$ cat src/rtl/flat_vector_shuttle_pkg.sv
// Shared types and helpers for the flat-vector shuttle and its chunk serializer.
package flat_shuttle_pkg;

  typedef enum logic [1:0] {
    ST_LOAD   = 2'd0,
    ST_SETTLE = 2'd1,
    ST_SEND   = 2'd2
  } state_t;

  localparam int VEC_CNT_W = 16;

  function automatic int num_chunks(input int width, input int chunk_w);
    return (width + chunk_w - 1) / chunk_w;
  endfunction

endpackage

$ cat src/rtl/flat_chunk_serializer.sv
// Parallel-load, MSB-first chunk serializer with valid/ready output.
// The top chunk is zero-padded when OUT_W is not a multiple of CHUNK_W.
module flat_chunk_serializer
  import flat_shuttle_pkg::*;
#(
  parameter int OUT_W   = 10,
  parameter int CHUNK_W = 8
) (
  input  logic               clk,
  input  logic               rst_n,
  input  logic               clear,
  input  logic               load,
  input  logic [OUT_W-1:0]   load_data,
  output logic               m_valid,
  input  logic               m_ready,
  output logic [CHUNK_W-1:0] m_data,
  output logic               done
);

  localparam int NO    = num_chunks(OUT_W, CHUNK_W);
  localparam int PAD_W = NO * CHUNK_W;
  localparam int CNT_W = (NO > 1) ? $clog2(NO) : 1;

  logic [PAD_W-1:0] shadow;
  logic [CNT_W-1:0] cnt;
  logic             fire;
  logic             last;

  assign fire   = m_valid & m_ready & ~clear;
  assign last   = (cnt == CNT_W'(NO - 1));
  assign done   = fire & last;
  // Current chunk always sits at the top; the shift drains zeros in behind it.
  assign m_data = shadow[PAD_W-1 -: CHUNK_W];

  always_ff @(posedge clk or negedge rst_n) begin
    if (!rst_n) begin
      shadow  <= '0;
      cnt     <= '0;
      m_valid <= 1'b0;
    end else if (clear) begin
      shadow  <= '0;
      cnt     <= '0;
      m_valid <= 1'b0;
    end else if (load) begin
      shadow  <= PAD_W'(load_data);
      cnt     <= '0;
      m_valid <= 1'b1;
    end else if (fire) begin
      shadow <= shadow << CHUNK_W;
      if (last) begin
        cnt     <= '0;
        m_valid <= 1'b0;
      end else begin
        cnt <= cnt + 1'b1;
      end
    end
  end

endmodule

$ cat src/rtl/flat_vector_shuttle.sv
// Assembles chunked stimulus into in_flat, waits SETTLE cycles, captures
// out_flat and streams it back as chunks.
module flat_vector_shuttle
  import flat_shuttle_pkg::*;
#(
  parameter int IN_W    = 16,
  parameter int OUT_W   = 10,
  parameter int CHUNK_W = 8,
  parameter int SETTLE  = 1
) (
  input  logic                 clk,
  input  logic                 rst_n,
  input  logic                 flush,
  input  logic                 s_valid,
  output logic                 s_ready,
  input  logic [CHUNK_W-1:0]   s_data,
  output logic [IN_W-1:0]      in_flat,
  input  logic [OUT_W-1:0]     out_flat,
  output logic                 m_valid,
  input  logic                 m_ready,
  output logic [CHUNK_W-1:0]   m_data,
  output logic                 busy,
  output logic [VEC_CNT_W-1:0] vec_count
);

  localparam int NI     = num_chunks(IN_W, CHUNK_W);
  localparam int ICNT_W = (NI > 1) ? $clog2(NI) : 1;

  state_t            state, state_n;
  logic [IN_W-1:0]   shadow;
  logic [ICNT_W-1:0] in_cnt;
  logic [SETTLE:1]   vld_pipe;
  logic              s_fire;
  logic              in_last;
  logic              load_done;
  logic              capture;
  logic              ser_done;

  assign s_ready   = (state == ST_LOAD);
  assign busy      = (state != ST_LOAD);
  assign s_fire    = s_valid & s_ready & ~flush;
  assign in_last   = (in_cnt == ICNT_W'(NI - 1));
  assign load_done = s_fire & in_last;
  assign capture   = (state == ST_SETTLE) & vld_pipe[SETTLE] & ~flush;

  always_ff @(posedge clk or negedge rst_n) begin
    if (!rst_n) state <= ST_LOAD;
    else        state <= state_n;
  end

  always_comb begin
    state_n = state;
    case (state)
      ST_LOAD:   if (load_done) state_n = ST_SETTLE;
      ST_SETTLE: if (capture)   state_n = ST_SEND;
      ST_SEND:   if (ser_done)  state_n = ST_LOAD;
      default:                  state_n = ST_LOAD;
    endcase
    if (flush) state_n = ST_LOAD;
  end

  // Truncating cast keeps the low IN_W bits, so surplus high bits of the
  // first chunk fall off the top of the shadow.
  always_ff @(posedge clk or negedge rst_n) begin
    if (!rst_n) begin
      shadow  <= '0;
      in_cnt  <= '0;
      in_flat <= '0;
    end else if (flush) begin
      shadow <= '0;
      in_cnt <= '0;
    end else if (s_fire) begin
      if (in_last) begin
        in_flat <= IN_W'({shadow, s_data});
        shadow  <= '0;
        in_cnt  <= '0;
      end else begin
        shadow <= IN_W'({shadow, s_data});
        in_cnt <= in_cnt + 1'b1;
      end
    end
  end

  // A single token walks the settle window; it reaches the top bit in the
  // cycle before the capture edge.
  always_ff @(posedge clk or negedge rst_n) begin
    if (!rst_n) begin
      vld_pipe <= '0;
    end else if (flush) begin
      vld_pipe <= '0;
    end else begin
      vld_pipe[1] <= load_done;
      for (int i = 2; i <= SETTLE; i++) vld_pipe[i] <= vld_pipe[i-1];
    end
  end

  always_ff @(posedge clk or negedge rst_n) begin
    if (!rst_n)        vec_count <= '0;
    else if (ser_done) vec_count <= vec_count + 1'b1;
  end

  flat_chunk_serializer #(
    .OUT_W   (OUT_W),
    .CHUNK_W (CHUNK_W)
  ) u_ser (
    .clk       (clk),
    .rst_n     (rst_n),
    .clear     (flush),
    .load      (capture),
    .load_data (out_flat),
    .m_valid   (m_valid),
    .m_ready   (m_ready),
    .m_data    (m_data),
    .done      (ser_done)
  );

endmodule
$ cat config.mk
export PLATFORM = asap7
export DESIGN_NAME = flat_vector_shuttle
export DESIGN_NICKNAME = d
export VERILOG_FILES = /design/src/rtl/flat_vector_shuttle_pkg.sv /design/src/rtl/flat_chunk_serializer.sv /design/src/rtl/flat_vector_shuttle.sv
export SDC_FILE = /design/constraint.sdc
export NUM_CORES = 1
export LEC_CHECK = 0
export BUFFER_PORTS_ARGS = -buffer_cell BUFx2_ASAP7_75t_R
export CAP_MARGIN = 15
export CELL_PAD_IN_SITES_DETAIL_PLACEMENT = 1
export CELL_PAD_IN_SITES_GLOBAL_PLACEMENT = 2
export CORE_UTILIZATION = 40
export CORNER = TC
export DETAILED_ROUTE_END_ITERATION = 7
export GPL_ROUTABILITY_DRIVEN = 0
export PLACE_DENSITY = 0.92
export SLEW_MARGIN = 10
export SYNTH_ARGS = -nofsm -noshare
export SYNTH_HDL_FRONTEND = slang
export SYNTH_SLANG_ARGS = --single-unit
$ cat constraint.sdc
# times in ps, capacitances in fF
create_clock -name clk -period 695 [get_ports clk]
set_input_delay 139 -clock clk [delete_from_list [all_inputs] [get_ports clk]]
set_output_delay 139 -clock clk [all_outputs]
set_load 1 [all_outputs]
==> results.ini, run 1 <==
[outcome]
outcome=finished, final reports clean

[floorplanning]
dieArea_um2=147
initial_utilization_pct=40.8
die_w_um=12.1
fp-row-count=37
io_pins=66
die_h_um=12.1
core_area_um2=101

[cells_and_area]
area_growth_pct=23.9
antennaDiodeCount=0
finalNetCount=415
most-common-layout-cells=BUFx2 (74), INVx1 (64), DFFASRHQNx1 (62), TIEHIx1 (62), AO21x1 (17)
layout-drive-gt1-share_pct=32.5
layout_commonest_cell=BUFx2

[cts]
clkLatencyLatePin_ps=63
cts_tree=done
path_clk_slew_ps=34
htreeDepth=3
cts_root_buffer=BUFx2
numClockSinks=62
ctsHoldBuffers=0
postCtsSetupBuffers=0
cts_resized=0
cts_buffers=9
clockBufferDepth=2

[detailed_routing]
m2Wirelength_um=301
ant_nets=0
drt-vias-per-instance=5.91
wl_per_cell_um=1.67
drc=0
vias=2784
routed_wl_um=787
m4_length_um=66
drt_iter0_drc=66
drtPass1Iterations=3
wl_m3_um=375

[min_path]
hold_class=register to register
hold_start=shadow[3]

[worst_setup_path]
worstPathArrival_ps=235
required_ps=556
critPathKind=register to primary output
cp_top_family=buffers and inverters
slowest_stage=DFFASRHQNx1
path_cells=INVx1, BUFx2
critPathMaxStageDelay_ps=82
endpoint_kind=primary output
timing.rr.start=state[1]
cp_max_fo=11
path_buf_inv=2
startpoint_type=register
startpoint=u_ser.m_valid

[synth]
synth_largest_area_cell=DFFASRHQNx1
syn-cell-area_um2=41.1
synth_cells=273
netlist.area_leader.share_pct=57.1
synth.distinct_cells=24
synthTopCellsByArea=DFFASRHQNx1 (57%), INVx1 (6.8%), XNOR2x2 (4.7%)
ys_ff_latch=62
yosysSeqAreaShare_pct=57.1
yosys_warnings=1
avgSynthCellArea_um2=0.151

[pwr]
p_total_w=0.000223
peakVddDrop_mv=1.59
power_density_nw_per_um2=4380
p_leak_nw=32.6

[sta]
setup_viol=0
hold_viol=0
fin_crit_ps=374
fin_tns_setup_ps=0
drv_slew=0
fin_skew_ps=5.49
rsz0062_at_grt=no
timing.final.crit_share_pct=53.7
fmax_mhz=2680
worst_pin_slew_ps=202
relSlewSlack_pct=36.7

[grt]
grt_pass1_vias=2805
grt_pass1_wl_mm=1.30
grt_max_degree=63
grt_use_total_pct=6.82
grt-ovfl-total=0

[placed_design]
dp_hpwl_um=564
port_buffers=65

[flow_run]
drv_cap=0

==> worst min-delay path, stage by stage, from the launching register on <==
cell	delay, ps
DFFASRHQNx1	56
INVx1	10
OA21x2	24
==> report_power, final <==
| group | switching [W] | internal [W] |
|---|---|---|
| sequential | 0.00000748 | 0.0000901 |
| combinational | 0.0000239 | 0.0000285 |
| clock | 0.0000397 | 0.0000333 |
==> cells in the mapped netlist, drive strengths merged <==
cell type,count
OR5,2
OR3,11
OAI21,2
INV,65
OA21,10
AND3,5
BUF,19
TIEHI,1
AO21,17
DFFASRHQN,62
AO32,16
OR2,2
AOI21,1
AND4,1
OA211,7
AOI211,2
NOR2,3
NAND2,11
OR4,7
XNOR2,14
AND2,15
==> state kept, by name, summed over array words and instances, names as in the netlist <==
name	cells
state	2
shadow	8
vld_pipe	1
vec_count	16
in_cnt	1
u_ser.shadow	16
u_ser.cnt	1
u_ser.m_valid	1
in_flat	16
==> path summary, 6_finish.rpt <==
check	endpoint	slack (ps)	cells after the start
worst min register to register	in_flat[11]	64	2
worst max-delay path	m_valid	321	2
worst min-delay path	in_flat[11]	64	2
worst max register to register	state[0]	358	4
max in group asynchronous	vec_count[9]	530	2
min in group asynchronous	u_ser.shadow[11]	120	2
==> kinds of logic after synthesis <==
group | after synthesis | synth area share [%]
XOR/XNOR | 14 | 5.53
buffers and inverters | 84 | 10.4
flip-flops | 62 | 57.1
AND/OR/NAND/NOR | 57 | 12.5
AO/OA/AOI/OAI | 55 | 14.3
other | 1 | 0.106
==> stage by stage <==
step	instances	cell area, um^2	hold slack (ps)	utilization [%]	worst slack (ps)
2_1_floorplan	334	43.8	66.8	-	360
3_3_place_gp	455	49.4	67.3	49.0	302
3_5_place_dp	455	49.4	68.3	49.0	295
4_1_cts	471	51.0	64.0	50.5	320
5_1_grt	471	51.0	65.6	50.5	309
6_report	471	51.0	63.7	50.5	321
==> routing by layer <==
| metal | vias to the layer above | GRT usage, % | share of wire, % |
|---|---|---|---|
| M1 | 1044 | - | - |
| M2 | 1537 | 14.7 | 38 |
| M3 | 155 | 13.3 | 48 |
| M4 | 48 | 2.55 | 8.4 |
| M5 | 0 | 3.20 | 5.5 |
| M6 | 0 | 0 | 0 |
| M7 | - | 0 | 0 |
==> layout make-up <==
| cell class | instances | area, um^2 |
|---|---|---|
| fill | 735 | 49.9 |
| sequential | 62 | 23.5 |
| multi-input combinational | 126 | 13.3 |
| timing repair buffer | 66 | 4.83 |
| inverter | 65 | 2.86 |
| tie | 62 | 2.71 |
| tap | 74 | 2.16 |
| clock buffer | 12 | 1.27 |
| clock inverter | 4 | 0.306 |
Note: power is estimated with default switching activity, not from simulation.
==> inputs of run 2 (changes only) <==
--- a/config.mk
+++ b/config.mk
@@ -5,15 +5,16 @@
 export SDC_FILE = /design/constraint.sdc
 export NUM_CORES = 1
 export LEC_CHECK = 0
+export ABC_AREA = 1
 export BUFFER_PORTS_ARGS = -buffer_cell BUFx2_ASAP7_75t_R
 export CAP_MARGIN = 15
 export CELL_PAD_IN_SITES_DETAIL_PLACEMENT = 1
 export CELL_PAD_IN_SITES_GLOBAL_PLACEMENT = 2
-export CORE_UTILIZATION = 40
+export CORE_UTILIZATION = 34
 export CORNER = TC
 export DETAILED_ROUTE_END_ITERATION = 7
 export GPL_ROUTABILITY_DRIVEN = 0
-export PLACE_DENSITY = 0.92
+export PLACE_DENSITY = 0.83
 export SLEW_MARGIN = 10
 export SYNTH_ARGS = -nofsm -noshare
 export SYNTH_HDL_FRONTEND = slang
==> constraint.sdc (replaced) <==
# times in ps, capacitances in fF
create_clock -name clk -period 300 [get_ports clk]
set_input_delay 60 -clock clk [delete_from_list [all_inputs] [get_ports clk]]
set_output_delay 60 -clock clk [all_outputs]
set_load 1 [all_outputs]
==> run 2 against run 1 <==
Worst hold slack got worse by 50 ps; via count grew 5.2%; sequential power rose by 130%; clock power rose to 2.6 times the previous value; global-route usage is 0.67 points lower; synthesized cell count rose by 12%; worst setup slack worse by 290 ps; die area rose by 26%; sequential share of layout area is 4.9 points lower; clock skew is 1.1 ps lower; total power is 140% higher.
==> results.ini, run 2 <==
[detailed_routing]
drt-vias-per-instance=5.58
routed_wl_um=846
drt_iter0_drc=65
wl_per_cell_um=1.61
ant_nets=0
drtPass1Iterations=2
drc=0
vias=2929

[cells_and_area]
stdcell_count=525
layout-drive-gt1-share_pct=29.5
most-common-layout-cells=BUFx2 (68), INVx1 (65), DFFASRHQNx1 (62), TIEHIx1 (62), NOR2x1 (33)
finalNetCount=459
antennaDiodeCount=0
fillers=854
layout_commonest_cell=BUFx2
area_growth_pct=24.3
reg_top3=in_flat x16, u_ser.shadow x16, vec_count x16

[pwr]
p_total_w=0.000527
pwr-share-comb_pct=21.6
peakVddDrop_mv=2.62
p_leak_nw=39.4
p_seq_share_pct=42.4
clock_power_share_pct=35.9
p_sw_share_pct=30.6
power_density_nw_per_um2=9260
internal-power_w=0.000366
netSwitchingPower_w=0.000161

[worst_setup_path]
cp_max_fo=5
endpoint_kind=register
worstPathArrival_ps=315
critPathKind=register to register
required_ps=345
ff2ff_path_depth=6
startpoint_type=register

[cts]
clkLatencyLatePin_ps=63
cts_buffers=9
postCtsSetupBuffers=0
cts_tree=done
path_clk_slew_ps=20
clockBufferDepth=2
htreeDepth=3
numClockSinks=62
cts_root_buffer=BUFx4

[flow_run]
drv_cap=0

[sta]
fin_crit_ps=271
fmax_mhz=3700
timing.final.crit_share_pct=90.2
hold_viol=0
fin_ws_ps=29.4
fin_skew_ps=4.36
relSlewSlack_pct=62.9
rsz0062_at_grt=no
setup_viol=0
fin_tns_setup_ps=0
drv_slew=0
worst_pin_slew_ps=119

[floorplanning]
fp-row-count=42
die_h_um=13.6
die_w_um=13.6
core_area_um2=131
initial_utilization_pct=35.0
dieArea_um2=185
io_pins=66

[synth]
synth_commonest_cells=INVx1 (65), DFFASRHQNx1 (62), NOR2x1 (33), NAND2x1 (22), AO21x1 (19)
netlist.area_leader.share_pct=51.3
synth_xor_area_share_pct=2.80
synth_cells=306
synth_ff_type=DFFASRHQNx1
synth_comb_area_leader=simple AND/OR/NAND/NOR gates
synthAdderAreaFrac_pct=0
synthTopCellsByArea=DFFASRHQNx1 (51%), NOR2x1 (6.3%), INVx1 (6.2%)
syn-cell-area_um2=45.8
avgSynthCellArea_um2=0.150
ys_ff_latch=62
synth_largest_area_cell=DFFASRHQNx1
synthSimpleGateAreaFrac_pct=21.0
yosysMostFrequentCell=INVx1
synthArstFlopShare_pct=100
synth.distinct_cells=27
yosysSeqAreaShare_pct=51.3
yosys_warnings=1
synth_compound_area_share_pct=14.7

[grt]
grt_max_degree=51
grt_pass1_vias=2979
grt-ovfl-total=0
grt_pass1_wl_mm=1.41
grt_use_total_pct=6.14

[placed_design]
port_buffers=65
dp.cells=508
dp_hpwl_um=651
pre_cts_slack_ps=33.3

[outcome]
outcome=finished, final reports clean

[min_path]
hold_class=input port to asynchronous set/reset pin

==> run 2: changes by cell type in the layout (fill, tap and decap cells not counted), moves of 6 or more <==
cell and delta:
XNOR2x2 -12, BUFx4 +9, OR4x1 -7, NOR2x1 +30, AOI21x1 +6, XOR2x2 +8
AO32x1 -14, OA211x2 -7, OAI22x1 +16, BUFx2 -6, NAND2x1 +11, AND2x2 -7
OR3x1 -11, NAND3x1 +9
==> run 2: logic make-up after synthesis <==
logic type,after synthesis
other cells,1
xor+xnor,8
flops,62
compound gates,60
buf+inv,85
simple gates,90
==> run 2: per-stage QoR <==
step	cell area (um^2)	util [%]	hold slack, ps
after floorplan	48.5	-	38.8
after global placement	55.1	42.0	56.4
after detailed placement	55.1	42.0	56.9
after CTS	57.0	43.5	11.2
after global routing	57.0	43.5	8.77
final	57.0	43.5	13.5
==> run 2: area by class of cell <==
| class | count | area [um^2] | area share, % |
|---|---|---|---|
| repair buffers | 74 | 5.69 | 9.98 |
| well taps | 84 | 2.45 | 4.30 |
| clock buffers | 14 | 1.65 | 2.89 |
| multi-input cells | 158 | 17.7 | 31.0 |
| tie cells | 62 | 2.71 | 4.76 |
| inverters | 69 | 3.16 | 5.55 |
| flip-flops and latches | 62 | 23.5 | 41.3 |
| clock inverters | 2 | 0.146 | 0.256 |
==> run 2: path summary, 6_finish.rpt <==
| check | startpoint | end | slack, ps |
|---|---|---|---|
| max in group asynchronous | rst_n | in_flat[2] | 194 |
| max reg2reg | vec_count[2] | vec_count[10] | 29 |
| min | rst_n | vec_count[10] | 13 |
| min in group clk | s_data[4] | shadow[4] | 14 |
| max | vec_count[2] | vec_count[10] | 29 |
| min reg2reg | u_ser.shadow[1] | u_ser.shadow[1] | 56 |
==> run 2: worst max-delay path, stage by stage, from the launching register on <==
cell and delay, ps:
DFFASRHQNx1 74, NOR2x1 28, NAND2x1 29, NOR2x1 32, NAND2x2 31, NOR2x1 21, XOR2x2 36
==> run 2: metal layers <==
layer,vias up,GRT usage (%),wire [um]
M4,37,3.41,82
M1,1134,-,-
M3,134,11.3,389
M7,-,0,0
M6,0,0,0
M2,1624,13.2,341
M5,0,2.51,33
==> run 2: timing repair <==
action	in CTS	in global routing
resized for setup	0	0
hold endpoints to repair	12	0
hold buffers	1	0
==> run 2: power groups by stage <==
| stage | Combinational (W) | Clock (W) | Sequential [W] |
|---|---|---|---|
| floorplan | 0.0000709 | 0 | 0.000227 |
| global placement | 0.000114 | 0 | 0.000228 |
| detailed placement | 0.000115 | 0 | 0.000229 |
| CTS | 0.000116 | 0.000193 | 0.000224 |
| global route | 0.000122 | 0.000202 | 0.000225 |
| finish | 0.000114 | 0.000190 | 0.000224 |
